$ cat src/rtl/sync_fifo.sv
// Single-clock FIFO with registered read data, registered occupancy flags
// and sticky overflow/underflow error bits.
module sync_fifo #(
  parameter int unsigned WIDTH    = 8,
  parameter int unsigned ASIZE    = 4,
  parameter int unsigned AF_LEVEL = (1 << ASIZE) - 2,
  parameter int unsigned AE_LEVEL = 2
) (
  input  logic             clk,
  input  logic             rst,
  input  logic             wrt_en,
  input  logic [WIDTH-1:0] data_in,
  input  logic             rd_en,
  output logic [WIDTH-1:0] data_out,
  output logic             full,
  output logic             empty,
  output logic             almost_full,
  output logic             almost_empty,
  output logic [ASIZE:0]   count,
  output logic             overflow,
  output logic             underflow,
  input  logic             clr_err
);

  localparam int unsigned DEPTH = 1 << ASIZE;

  typedef logic [ASIZE:0] ptr_t;

  logic [WIDTH-1:0] mem_q [DEPTH];

  ptr_t             wptr_q, wptr_d;
  ptr_t             rptr_q, rptr_d;
  ptr_t             count_q, count_d;
  logic [WIDTH-1:0] data_out_q, data_out_d;
  logic             full_q, full_d;
  logic             empty_q, empty_d;
  logic             almost_full_q, almost_full_d;
  logic             almost_empty_q, almost_empty_d;
  logic             overflow_q, overflow_d;
  logic             underflow_q, underflow_d;
  logic             rd_acc, wr_acc;

  // A read frees a slot in the same edge, so a full FIFO still accepts a write.
  assign rd_acc = rd_en && !empty_q;
  assign wr_acc = wrt_en && (!full_q || rd_acc);

  always_comb begin
    wptr_d      = wptr_q;
    rptr_d      = rptr_q;
    data_out_d  = data_out_q;
    overflow_d  = overflow_q;
    underflow_d = underflow_q;

    if (wr_acc) wptr_d = wptr_q + 1'b1;
    if (rd_acc) begin
      rptr_d     = rptr_q + 1'b1;
      data_out_d = mem_q[rptr_q[ASIZE-1:0]];
    end

    // Clear first so a coincident error condition wins.
    if (clr_err) begin
      overflow_d  = 1'b0;
      underflow_d = 1'b0;
    end
    if (wrt_en && full_q && !rd_acc) overflow_d  = 1'b1;
    if (rd_en && empty_q)            underflow_d = 1'b1;

    count_d        = wptr_d - rptr_d;
    full_d         = (count_d == ptr_t'(DEPTH));
    empty_d        = (count_d == '0);
    almost_full_d  = (count_d >= ptr_t'(AF_LEVEL));
    almost_empty_d = (count_d <= ptr_t'(AE_LEVEL));
  end

  always_ff @(posedge clk or posedge rst) begin
    if (rst) begin
      wptr_q         <= '0;
      rptr_q         <= '0;
      count_q        <= '0;
      data_out_q     <= '0;
      full_q         <= 1'b0;
      empty_q        <= 1'b1;
      almost_full_q  <= 1'b0;
      almost_empty_q <= 1'b1;
      overflow_q     <= 1'b0;
      underflow_q    <= 1'b0;
    end else begin
      wptr_q         <= wptr_d;
      rptr_q         <= rptr_d;
      count_q        <= count_d;
      data_out_q     <= data_out_d;
      full_q         <= full_d;
      empty_q        <= empty_d;
      almost_full_q  <= almost_full_d;
      almost_empty_q <= almost_empty_d;
      overflow_q     <= overflow_d;
      underflow_q    <= underflow_d;
    end
  end

  // Storage is deliberately not reset.
  always_ff @(posedge clk) begin
    if (wr_acc) mem_q[wptr_q[ASIZE-1:0]] <= data_in;
  end

  assign data_out     = data_out_q;
  assign count        = count_q;
  assign full         = full_q;
  assign empty        = empty_q;
  assign almost_full  = almost_full_q;
  assign almost_empty = almost_empty_q;
  assign overflow     = overflow_q;
  assign underflow    = underflow_q;

endmodule

$ cat config.mk
export PLATFORM = ihp-sg13g2
export DESIGN_NAME = sync_fifo
export DESIGN_NICKNAME = d
export VERILOG_FILES = /design/src/rtl/sync_fifo.sv
export SDC_FILE = /design/constraint.sdc
export NUM_CORES = 1
export LEC_CHECK = 0
export ABC_AREA = 1
export BUFFER_PORTS_ARGS = -buffer_cell sg13g2_buf_4
export CORE_MARGIN = 25
export CORE_UTILIZATION = 40
export CTS_CLUSTER_DIAMETER = 30
export DETAILED_ROUTE_END_ITERATION = 7
export SYNTH_ARGS = -nofsm -noshare
export SYNTH_HDL_FRONTEND = slang
export SYNTH_SLANG_ARGS = --single-unit
export TNS_END_PERCENT = 10
$ cat constraint.sdc
create_clock -name clk -period 3.66 [get_ports clk]
set_input_delay 0 -clock clk [delete_from_list [all_inputs] [get_ports clk]]
set_output_delay 0 -clock clk [all_outputs]
set_load 0.02 [all_outputs]
==> summary.txt, run 1 <==
Detailed routing
  • Vias per inst: 5.65
  • DRC: 0
  • Post-DRT Antenna Nets: 0
  • First-iteration detailed-routing DRC count: 260
  • Routed wire length: 26.1 mm
  • First-pass DRT Iterations: 4
  • Routed length per instance: 24.1 µm
  • Vias: 6121

Clocking
  • Clock sink count: 157
  • CTS root buf: buf_8
  • CTS H-tree depth: 5
  • Latest clock arrival within the worst-skew pair: 0.37 ns
  • CTS clk-pin slew, worst paths: 0.03 ns
  • Post-CTS Setup Bufs: 0
  • Longest Clk Path Bufs: 3
  • CTS tree: done
  • CTS resizes: 0
  • Num CTS Buffers: 49

Timing
  • Slew margin rel.: 86.5%
  • RSZ-0062 raised after global routing: false
  • Hold slack: 0.0988 ns
  • Min Tclk post-route: 1.63 ns
  • Max Fclk: 614 MHz
  • Period Utilization, post-route: 44.5%
  • Fin. max-slew vios: 0
  • Skew final: 0.00829 ns
  • Setup violators final: 0
  • Setup slack after layout: 2.03 ns
  • Post-route setup TNS: 0 ns
  • Worst-Margin Slew: 0.339 ns
  • Max-fanout violation count: 1
  • Hold Vio Cnt, Final: 0

Place
  • Pre-CTS setup slack: 2.03 ns
  • GPL Wtd Cong: 0.509
  • # port buffers: 31
  • Placed cell area: 14900 µm²
  • Inst Count DP: 1018
  • Post-DP HPWL: 19.8 mm

Worst setup path
  • CP Max Fanout: 8
  • Slowest Stage Delay on Critical Path: 0.24 ns
  • Critical Path RT: 3.89 ns
  • CP Buf/Inv Count: 2
  • Data arrival, critical path: 1.86 ns
  • CP endpoint kind: flip-flop
  • CP Launch Type: flip-flop
  • Crit-path slowest cell: a21oi_2
  • CP top delay family: simple AND/OR/NAND/NOR gates
  • Crit Path Category: flip-flop to flip-flop
  • Crit path cell chain: nand2_2 -> a21oi_2 -> nand2_1 -> nor2_1 -> nand2_1 -> buf_1 -> buf_1 -> o21ai_1

Floorplan
  • Rows: 47
  • Top Ports: 32
  • Starting Density: 41.3%
  • Die X: 233 µm
  • Full die area: 54200 µm²
  • Die Ht: 233 µm
  • Placeable Area: 32300 µm²
  • Tapcell count: 0

Yosys
  • Sequential-to-total area share from yosys stat: 57.6%
  • Top-area cell type share of the netlist area: 57.6%
  • Warnings, synthesis: 1
  • Main area contributors after synthesis: dfrbpq_1 (58%), o21ai_1 (12%), nand2_1 (9.4%)
  • Cell area after synthesis: 13400 µm²
  • Mean Syn Cell Area: 16.0 µm²
  • Synth Register Bits: 157
  • Cell taking the most area after synthesis: dfrbpq_1
  • Cells after synthesis: 833
  • Netlist cell types: 25

Global route
  • Overall Global Routing Usage: 6.55%
  • Vias in the first global route: 6276
  • Antenna violations before repair: 0
  • Largest net degree at the start of global routing: 17
  • Grt ovf: 0
  • First-pass GRT wire length: 41.1 mm

Cells and area
  • Final nets: 1095
  • Finished Layout Cells: 1083
  • Fraction of layout cells with a size suffix above 1: 8.96%
  • Number of diodes: 0
  • Area added between synthesis and finish: 24.6%
  • Post-route cell area: 16600 µm²

Power
  • Leak: 1080 nW
  • Worst vdd ir: 10000 µV
  • Power per cell area: 448 nW/µm²

Outcome
  • Failing checks: fanout limit
  • Status: finished with violations

Run
  • Max_cap viols: 0

Hold path
  • Worst Hold Class: input port to flip-flop
## layout by cell type (no fill, tap or decap), types with 7 or more instances in the layout
cell type,instances
buf_8,33
a22oi_1,7
nand3_1,53
dlygate4sd3_1,13
o21ai_1,173
buf_1,84
buf_4,31
tiehi,128
buf_16,16
xnor2_1,10
dfrbpq_1,157
inv_1,59
a21oi_1,57
nand2_1,173
a21o_1,11
nor2_1,14
nand2b_1,37
nand2_2,9
## logic make-up after synthesis
group,Yosys count,synth area share [%]
AND/OR/NAND/NOR,295,17.7
AO/OA/AOI/OAI,250,17.5
flip-flops,157,57.6
buffers and inverters,117,5.71
XOR/XNOR,11,1.20
multiplexers,2,0.272
other,1,0.0543
## cell type report
class | instances | area, µm²
sequential | 157 | 7690
inverter | 60 | 334
fill | 1845 | 15700
timing repair buffer | 128 | 1270
clock inverter | 3 | 16.3
clock buffer | 49 | 1500
multi-input combinational | 558 | 4900
tie | 128 | 929
## metrics by stage
step	util, %	power [mW]
detailed placement	46.1	5.60
global placement	46.1	5.56
global route	51.5	7.88
CTS	51.5	7.50
floorplan	-	4.97
finish	51.5	7.46
## report_power, final
part           internal, mW  switching, mW
combinational         0.759           1.16
clock                  1.30          0.576
sequential             3.39          0.280
total                  5.44           2.01
## cells in the mapped netlist
cell type / instances
nand2_1: 173
o21ai_1: 173
dfrbpq_1: 157
a21oi_1: 57
inv_1: 56
buf_1: 55
nand3_1: 53
nand2b_1: 37
nor2_1: 14
a21o_1: 11
xnor2_1: 10
nand2_2: 9
a22oi_1: 7
inv_2: 4
nor2b_1: 4
a21oi_2: 2
buf_4: 2
mux2_1: 2
and2_1: 1
nand3b_1: 1
nand4_1: 1
nor2_2: 1
nor3_2: 1
tiehi: 1
xor2_1: 1
## worst reg2reg max path, delay by kind of cell (launching register included)
kind / cells / stage delay (ns)
AOI/OAI and AO/OA: 2 / 0.36
DFF: 1 / 0.19
buffers and inverters: 2 / 0.31
and+or+nand+nor: 4 / 0.65
## flip-flops by register name, indices dropped and copies added, names as in the netlist, 5 cells and up
signal,cells
count,5
data_out,8
mem_q,128
rptr_q,5
wptr_q,5
## timing repair
action                                  4_1_cts  5_1_grt
hold buffers                                 13        0
endpoints found under the hold margin        25        0
endpoints found under the setup margin        0        0
## layer usage
metal   GRT usage [%]  wire [µm]  vias up  part of all wire [%]
Metal1              -          -     3252                     -
Metal2           15.7      13400     2763                    51
Metal3           11.0      11900      100                    46
Metal4              0        692        6                   2.7
Metal5              0         97        -                  0.37
## worst paths after layout
path / start / end / slack, ns / depth (start not counted)
max in group asynchronous: rst / data_out[1] / 2.66 / 5
min in group asynchronous: rst / full / 0.36 / 3
worst min register to register: mem_q[3][3] / mem_q[3][3] / 0.29 / 2
worst max-delay path: empty / mem_q[4][6] / 2.03 / 8
worst min-delay path: data_in[5] / mem_q[4][5] / 0.1 / 4
worst max register to register: empty / mem_q[4][6] / 2.03 / 8
Note: power is estimated with default switching activity, not from simulation.
==> run 2, diff against run 1 <==
- clock period: 3.66 -> 1.45 ns (I/O delays scaled with it)
==> run 2 against run 1 <==
Against the previous run: the flow still finishes with violations (fanout limit); final area up 2.9%; non-clock buffer count up 44; critical path type unchanged; largest cell class unchanged; clock-buffer cell count unchanged; critical endpoint is now almost_empty; critical path depth up 2; clock power rose to 2.5 times the previous value; register-to-register slack worse by 2.0 ns; largest power group unchanged; worst setup slack worse by 2.0 ns.
==> summary.txt, run 2 (same netlist as run 1, synthesis figures left out) <==
Outcome
  • Status: finished with violations
  • Failing checks: fanout limit

Global route
  • Grt ovf: 0 (unchanged)
  • Overall Global Routing Usage: 6.49% (-0.057 points)
  • Largest net degree at the start of global routing: 17 (unchanged)
  • Antenna violations before repair: 0 (unchanged)
  • Vias in the first global route: 6162 (-1.8%)
  • First-pass GRT wire length: 40.8 mm (-0.67%)

Clocking
  • Latest clock arrival within the worst-skew pair: 0.38 ns (about the same)
  • CTS root buf: buf_8
  • Num CTS Buffers: 49 (unchanged)
  • CTS clk-pin slew, worst paths: 0.03 ns (about the same)
  • Longest Clk Path Bufs: 3 (unchanged)
  • Clock sink count: 157 (unchanged)
  • CTS H-tree depth: 5 (unchanged)
  • CTS tree: done

Timing
  • Worst-Margin Slew: 0.309 ns (-0.0304 ns)
  • Fin. max-slew vios: 0 (unchanged)
  • Post-route setup TNS: 0 ns (unchanged)
  • Setup slack after layout: 0.0535 ns (-1.98 ns)
  • Skew final: 0.0239 ns (+0.0156 ns)
  • Min Tclk post-route: 1.40 ns (-0.233 ns)
  • Hold Vio Cnt, Final: 0 (unchanged)
  • Max Fclk: 716 MHz (+17%)
  • Slew margin rel.: 87.7% (+1.2 points)
  • Setup violators final: 0 (unchanged)
  • RSZ-0062 raised after global routing: true
  • Max-fanout violation count: 1 (unchanged)
  • Period Utilization, post-route: 96.3% (+52 points)

Cells and area
  • Final nets: 1139 (+4.0%)
  • Area added between synthesis and finish: 28.2%
  • Max FFs per register: 128 (unchanged)
  • Fraction of layout cells with a size suffix above 1: 12.1% (+3.1 points)
  • Post-route cell area: 17100 µm² (+2.9%)
  • FF/Latch Area: 7690 µm² (unchanged)
  • Commonest non-fill, non-tap cells in the layout: o21ai_1 (173), nand2_1 (170), dfrbpq_1 (157), tiehi (128), buf_1 (96)
  • Multi-input gate area: 4920 µm² (+0.52%)
  • Commonest non-fill, non-tap cell in the layout: o21ai_1
  • Number of diodes: 0 (unchanged)
  • Fillers: 1823 (-1.2%)

Power
  • Comb power frac: 27.6% (+1.9 points)
  • Power per cell area: 1120 nW/µm² (+150%)
  • Switching Share: 27.1% (+0.073 points)
  • Internal Pwr Total: 14.0 mW (+160%)
  • Seq pwr share: 47.8% (-1.4 points)
  • Clock power frac: 24.7% (-0.4 points)
  • Leak: 1060 nW (-2.2%)
  • Total power: 19.2 mW (+160%)
  • Psw: 5.20 mW (+160%)
  • Worst vdd ir: 15700 µV (+57%)

Floorplan
  • Die X: 233 µm (unchanged)
  • Placeable Area: 32300 µm² (unchanged)
  • Rows: 47 (unchanged)
  • Tapcell count: 0 (unchanged)
  • Die Ht: 233 µm (unchanged)
  • Top Ports: 32 (unchanged)
  • Full die area: 54200 µm² (unchanged)
  • Starting Density: 41.3% (unchanged)

Hold path
  • Worst Hold Class: input port to flip-flop

Place
  • Pre-CTS setup slack: 0.0339 ns (-2.00 ns)
  • GPL Wtd Cong: 0.507 (-0.37%)
  • Post-DP HPWL: 19.4 mm (-1.9%)
  • Placed cell area: 15200 µm² (+2.0%)
  • # port buffers: 31 (unchanged)

Detailed routing
  • Wl on Metal2: 13.5 mm (+1.2%)
  • Vias per inst: 5.57 (-1.5%)
  • WL Metal4: 747 µm (+7.9%)
  • Post-DRT Antenna Nets: 0 (unchanged)
  • Routed wire length: 26.5 mm (+1.6%)
  • Vias: 6275 (+2.5%)
  • Highest metal used: Metal4
  • First-pass DRT Iterations: 4 (unchanged)
  • DR WL Metal3: 12.3 mm (+2.6%)
  • First-iteration detailed-routing DRC count: 332 (+28%)
  • DRC: 0 (unchanged)
  • Routed length per instance: 23.5 µm (-2.3%)

Worst setup path
  • CP Launch Type: flip-flop
  • Most frequent CP cell: xnor2_1
  • Data arrival, critical path: 1.65 ns (-0.21 ns)
  • Crit-path slowest cell: nor3_2
  • Slowest Stage Delay on Critical Path: 0.19 ns (-0.05 ns)
  • CP Max Fanout: 5 (-3)
  • Crit path cell chain: nand2_2 -> buf_8 -> nor3_2 -> xnor2_1 -> xnor2_1 -> xnor2_1 -> buf_2 -> nand2_1 -> nor2_2 -> nand2_1
  • CP endpoint kind: flip-flop
  • Crit Path Category: flip-flop to flip-flop
  • Critical Path RT: 1.71 ns (-2.18 ns)

Run
  • Max_cap viols: 0 (unchanged)
[run 2: cell types whose count changed in the layout (fill, tap and decap cells not counted), moves of 4 or more]
cell	delta
nor2_2	+4
nor2_1	-4
buf_2	+25
buf_8	+4
buf_1	+12
[run 2: worst paths after layout]
| kind | from | end | cells past startpoint | slack (ns) |
|---|---|---|---|---|
| setup / recovery | empty | almost_empty | 10 | 0.05 |
| hold / removal | data_in[1] | mem_q[3][1] | 4 | 0.07 |
| setup reg to reg | empty | almost_empty | 10 | 0.05 |
| hold reg to reg | mem_q[0][0] | mem_q[0][0] | 2 | 0.29 |
| max in group asynchronous | rst | data_out[0] | 4 | 0.71 |
| min in group asynchronous | rst | rptr_q[3] | 3 | 0.35 |
[run 2: metal layers]
| layer | vias up | track usage, % |
|---|---|---|
| Metal5 | - | 0 |
| Metal4 | 0 | 0.344 |
| Metal3 | 110 | 11.0 |
| Metal2 | 2831 | 15.1 |
| Metal1 | 3334 | - |
[run 2: power groups by stage]
stage / sequential (mW) / combinational (mW) / clock (mW)
2_1_floorplan: 9.11 / 3.44 / 0
3_3_place_gp: 9.22 / 5.01 / 0
3_5_place_dp: 9.23 / 5.12 / 0
4_1_cts: 9.20 / 5.17 / 4.79
5_1_grt: 9.34 / 5.95 / 5.00
6_report: 9.19 / 5.30 / 4.74
[run 2: timing repair]
action	4_1_cts	5_1_grt
hold endpoints to repair	30	0
setup buffers	0	16
gates resized for setup	0	16
hold buffers	13	0
setup endpoints to repair	0	49
[run 2: cell type report]
type / count / area share, %
Tie cell: 128 / 5.43
Sequential cell: 157 / 44.9
Clock inverter: 3 / 0.0954
Timing Repair Buffer: 172 / 10.1
Multi-Input combinational cell: 558 / 28.7
Clock buffer: 49 / 8.79
Inverter: 60 / 1.95
[run 2: worst max-delay path, delay by kind of cell (launching register included)]
| family | cells | cell delay [ns] |
|---|---|---|
| flops | 1 | 0.18 |
| xor+xnor | 3 | 0.46 |
| buf+inv | 2 | 0.20 |
| simple gates | 5 | 0.43 |
[run 2: stage by stage]
| stage | hold slack (ns) | utilization (%) | instances |
|---|---|---|---|
| 2_1_floorplan | 0.0811 | - | 960 |
| 3_3_place_gp | 0.171 | 47.1 | 1046 |
| 3_5_place_dp | 0.177 | 47.1 | 1046 |
| 4_1_cts | 0.0718 | 52.4 | 1111 |
| 5_1_grt | 0.0446 | 53.0 | 1127 |
| 6_report | 0.0659 | 53.0 | 1127 |
==> run 3, diff against run 2 <==
- CAP_MARGIN: not set -> 25
- clock period: 1.45 -> 1.3 ns (I/O delays scaled with it)
==> run 3 against run 2 <==
Against the previous run: the flow finishes with violations (fanout limit, setup timing); worst setup slack got worse by 0.11 ns; maximum frequency up 2.6%; hold slack worse by 0.030 ns; utilization grew 1.5 points; highest routed layer is now Metal5.
==> summary.txt, run 3 (same netlist as run 1, synthesis figures left out) <==
Outcome
  • Status: finished with violations
  • Failing checks: fanout limit, setup timing

Global route
  • First-pass GRT wire length: 42.4 mm (+3.8%)
  • Metal4 Track Usage GR: 0% (-0.34 points)
  • Largest net degree at the start of global routing: 17 (unchanged)
  • Overall Global Routing Usage: 6.69% (+0.20 points)
  • Metal2 Use GR: 15.6% (+0.52 points)
  • Antenna violations before repair: 0 (unchanged)
  • GR Layer Usage Metal3: 11.6% (+0.58 points)
  • Vias in the first global route: 6610 (+7.3%)
  • GR peak layer: Metal2
  • Grt ovf: 0 (unchanged)

Power
  • Comb power frac: 29.5% (+1.9 points)
  • Leak: 1040 nW (-2.1%)
  • Psw: 5.98 mW (+15%)
  • Switching Share: 27.2% (+0.092 points)
  • Internal Pwr Total: 16.0 mW (+14%)
  • Seq pwr share: 46.5% (-1.3 points)
  • Worst vdd ir: 30700 µV (+96%)
  • Power per cell area: 1250 nW/µm² (+11%)
  • Clock power frac: 24.0% (-0.7 points)

Floorplan
  • Die Ht: 233 µm (unchanged)
  • Rows: 47 (unchanged)
  • Starting Density: 41.3% (unchanged)
  • Placeable Area: 32300 µm² (unchanged)
  • Tapcell count: 0 (unchanged)
  • Full die area: 54200 µm² (unchanged)
  • Die X: 233 µm (unchanged)
  • Top Ports: 32 (unchanged)

Hold path
  • Worst Hold Class: input port to flip-flop

Detailed routing
  • Routed wire length: 26.9 mm (+1.3%)
  • DR WL Metal3: 12.4 mm (+1.3%)
  • Routed length per instance: 23.3 µm (-0.80%)
  • Wl on Metal2: 13.8 mm (+1.9%)
  • Post-DRT Antenna Nets: 0 (unchanged)
  • First-pass DRT Iterations: 4 (unchanged)
  • Vias: 6380 (+1.7%)
  • Vias per inst: 5.54 (-0.45%)
  • WL Metal4: 654 µm (-12%)
  • First-iteration detailed-routing DRC count: 299 (-9.9%)
  • DRC: 0 (unchanged)

Cells and area
  • Finished Layout Cells: 1151 (+2.1%)
  • Fraction of layout cells with a size suffix above 1: 15.0% (+3.0 points)
  • Commonest non-fill, non-tap cells in the layout: o21ai_1 (173), nand2_1 (164), dfrbpq_1 (157), tiehi (128), buf_1 (96)
  • Util after Layout: 54.4% (+1.5 points)
  • Area added between synthesis and finish: 31.7%
  • Max FFs per register: 128 (unchanged)
  • Number of diodes: 0 (unchanged)
  • Final nets: 1163 (+2.1%)
  • Commonest non-fill, non-tap cell in the layout: o21ai_1

Clocking
  • Clock sink count: 157 (unchanged)
  • Num CTS Buffers: 49 (unchanged)
  • Longest Clk Path Bufs: 3 (unchanged)
  • CTS clk-pin slew, worst paths: 0.03 ns (about the same)
  • CTS tree: done
  • CTS root buf: buf_8
  • Latest clock arrival within the worst-skew pair: 0.37 ns (about the same)
  • CTS H-tree depth: 5 (unchanged)

Worst setup path
  • CP top delay family: simple AND/OR/NAND/NOR gates
  • Crit-path slowest cell: dfrbpq_1
  • Slowest Stage Delay on Critical Path: 0.18 ns (about the same)
  • CP endpoint kind: flip-flop
  • Data arrival, critical path: 1.61 ns (-0.04 ns)
  • CP Buf/Inv Count: 3 (+1)
  • CP Max Fanout: 5 (unchanged)
  • Crit Path Category: flip-flop to flip-flop
  • CP Launch Type: flip-flop
  • Critical Path RT: 1.55 ns (-0.16 ns)
  • Crit path cell chain: nand2_2 -> buf_8 -> nor3_2 -> xnor2_1 -> buf_1 -> inv_1 -> nand2_1 -> nor2b_2 -> nand2_2 -> and2_2 -> nor2_2 -> nand2_1

Run
  • Max_cap viols: 0 (unchanged)

Timing
  • Fin. max-slew vios: 0 (unchanged)
  • Max-fanout violation count: 1 (unchanged)
  • Hold Vio Cnt, Final: 0 (unchanged)
  • Slew margin rel.: 88.0% (+0.32 points)
  • Period Utilization, post-route: 105% (+8.4 points)
  • Skew final: 0.00630 ns (-0.0176 ns)
  • Max Fclk: 735 MHz (+2.6%)
  • Setup violators final: 6 (+6)
  • RSZ-0062 raised after global routing: true
  • Setup slack after layout: -0.0608 ns (-0.114 ns)
  • Min Tclk post-route: 1.36 ns (-0.0357 ns)
  • Worst-Margin Slew: 0.301 ns (-0.00792 ns)

Place
  • Post-DP HPWL: 19.9 mm (+2.7%)
  • GPL Wtd Cong: 0.505 (-0.34%)
  • Inst Count DP: 1072 (+2.5%)
  • # port buffers: 31 (unchanged)
  • Pre-CTS setup slack: -0.0840 ns (-0.118 ns)
-- run 3: final timing paths --
check	startpoint	to	slack (ns)	cells past startpoint
min in group asynchronous	rst	almost_full	0.36	3
hold / removal	rd_en	rptr_q[1]	0.04	6
hold reg to reg	mem_q[15][4]	mem_q[15][4]	0.28	2
setup reg to reg	empty	almost_empty	-0.06	12
setup / recovery	empty	almost_empty	-0.06	12
max in group asynchronous	rst	data_out[3]	0.56	4
-- run 3: worst register-to-register path, stage by stage, from the launching register on --
cell,delay (ns)
dfrbpq_1,0.18
nand2_2,0.07
buf_8,0.09
nor3_2,0.15
xnor2_1,0.15
buf_1,0.11
inv_1,0.04
nand2_1,0.05
nor2b_2,0.12
nand2_2,0.07
and2_2,0.11
nor2_2,0.05
nand2_1,0.05
-- run 3: area by class of cell --
class                   count  area [µm²]
flip-flops and latches    157        7690
clock buffers              49        1500
fillers                  1784       14700
repair buffers            196        2150
clock inverters             3        16.3
multi-input cells         558        4960
inverters                  60         336
tie cells                 128         929
-- run 3: metal layers --
layer	vias up	part of all wire, %
Metal5	-	0.12
Metal4	2	2.4
Metal3	108	46
Metal2	2885	51
Metal1	3385	-
-- run 3: stage by stage --
step | hold WS [ns] | total power, mW | TNS, ns | instance area, µm²
floorplan | 0.0811 | 14.0 | 0 | 14300
global placement | 0.170 | 16.3 | -0.0121 | 15700
detailed placement | 0.170 | 16.4 | -0.296 | 15700
CTS | 0.000531 | 21.8 | -0.280 | 17400
global route | 0.0300 | 23.2 | -1.32 | 17600
finish | 0.0360 | 22.0 | -0.237 | 17600
-- run 3: timing repair --
item                       CTS  global route
setup endpoints to repair    9            83
hold endpoints to repair    34             0
hold buffers                12             0
gates cloned                 0             0
pin swaps                   10            13
setup buffers                3            12
gates resized for setup      4            29
-- run 3: power by group through the flow --
stage | clock network, mW | registers [mW] | logic (mW)
6_report | 5.28 | 10.2 | 6.49
5_1_grt | 5.55 | 10.4 | 7.27
4_1_cts | 5.32 | 10.3 | 6.26
3_5_place_dp | 0 | 10.3 | 6.14
3_3_place_gp | 0 | 10.3 | 6.02
2_1_floorplan | 0 | 10.2 | 3.84
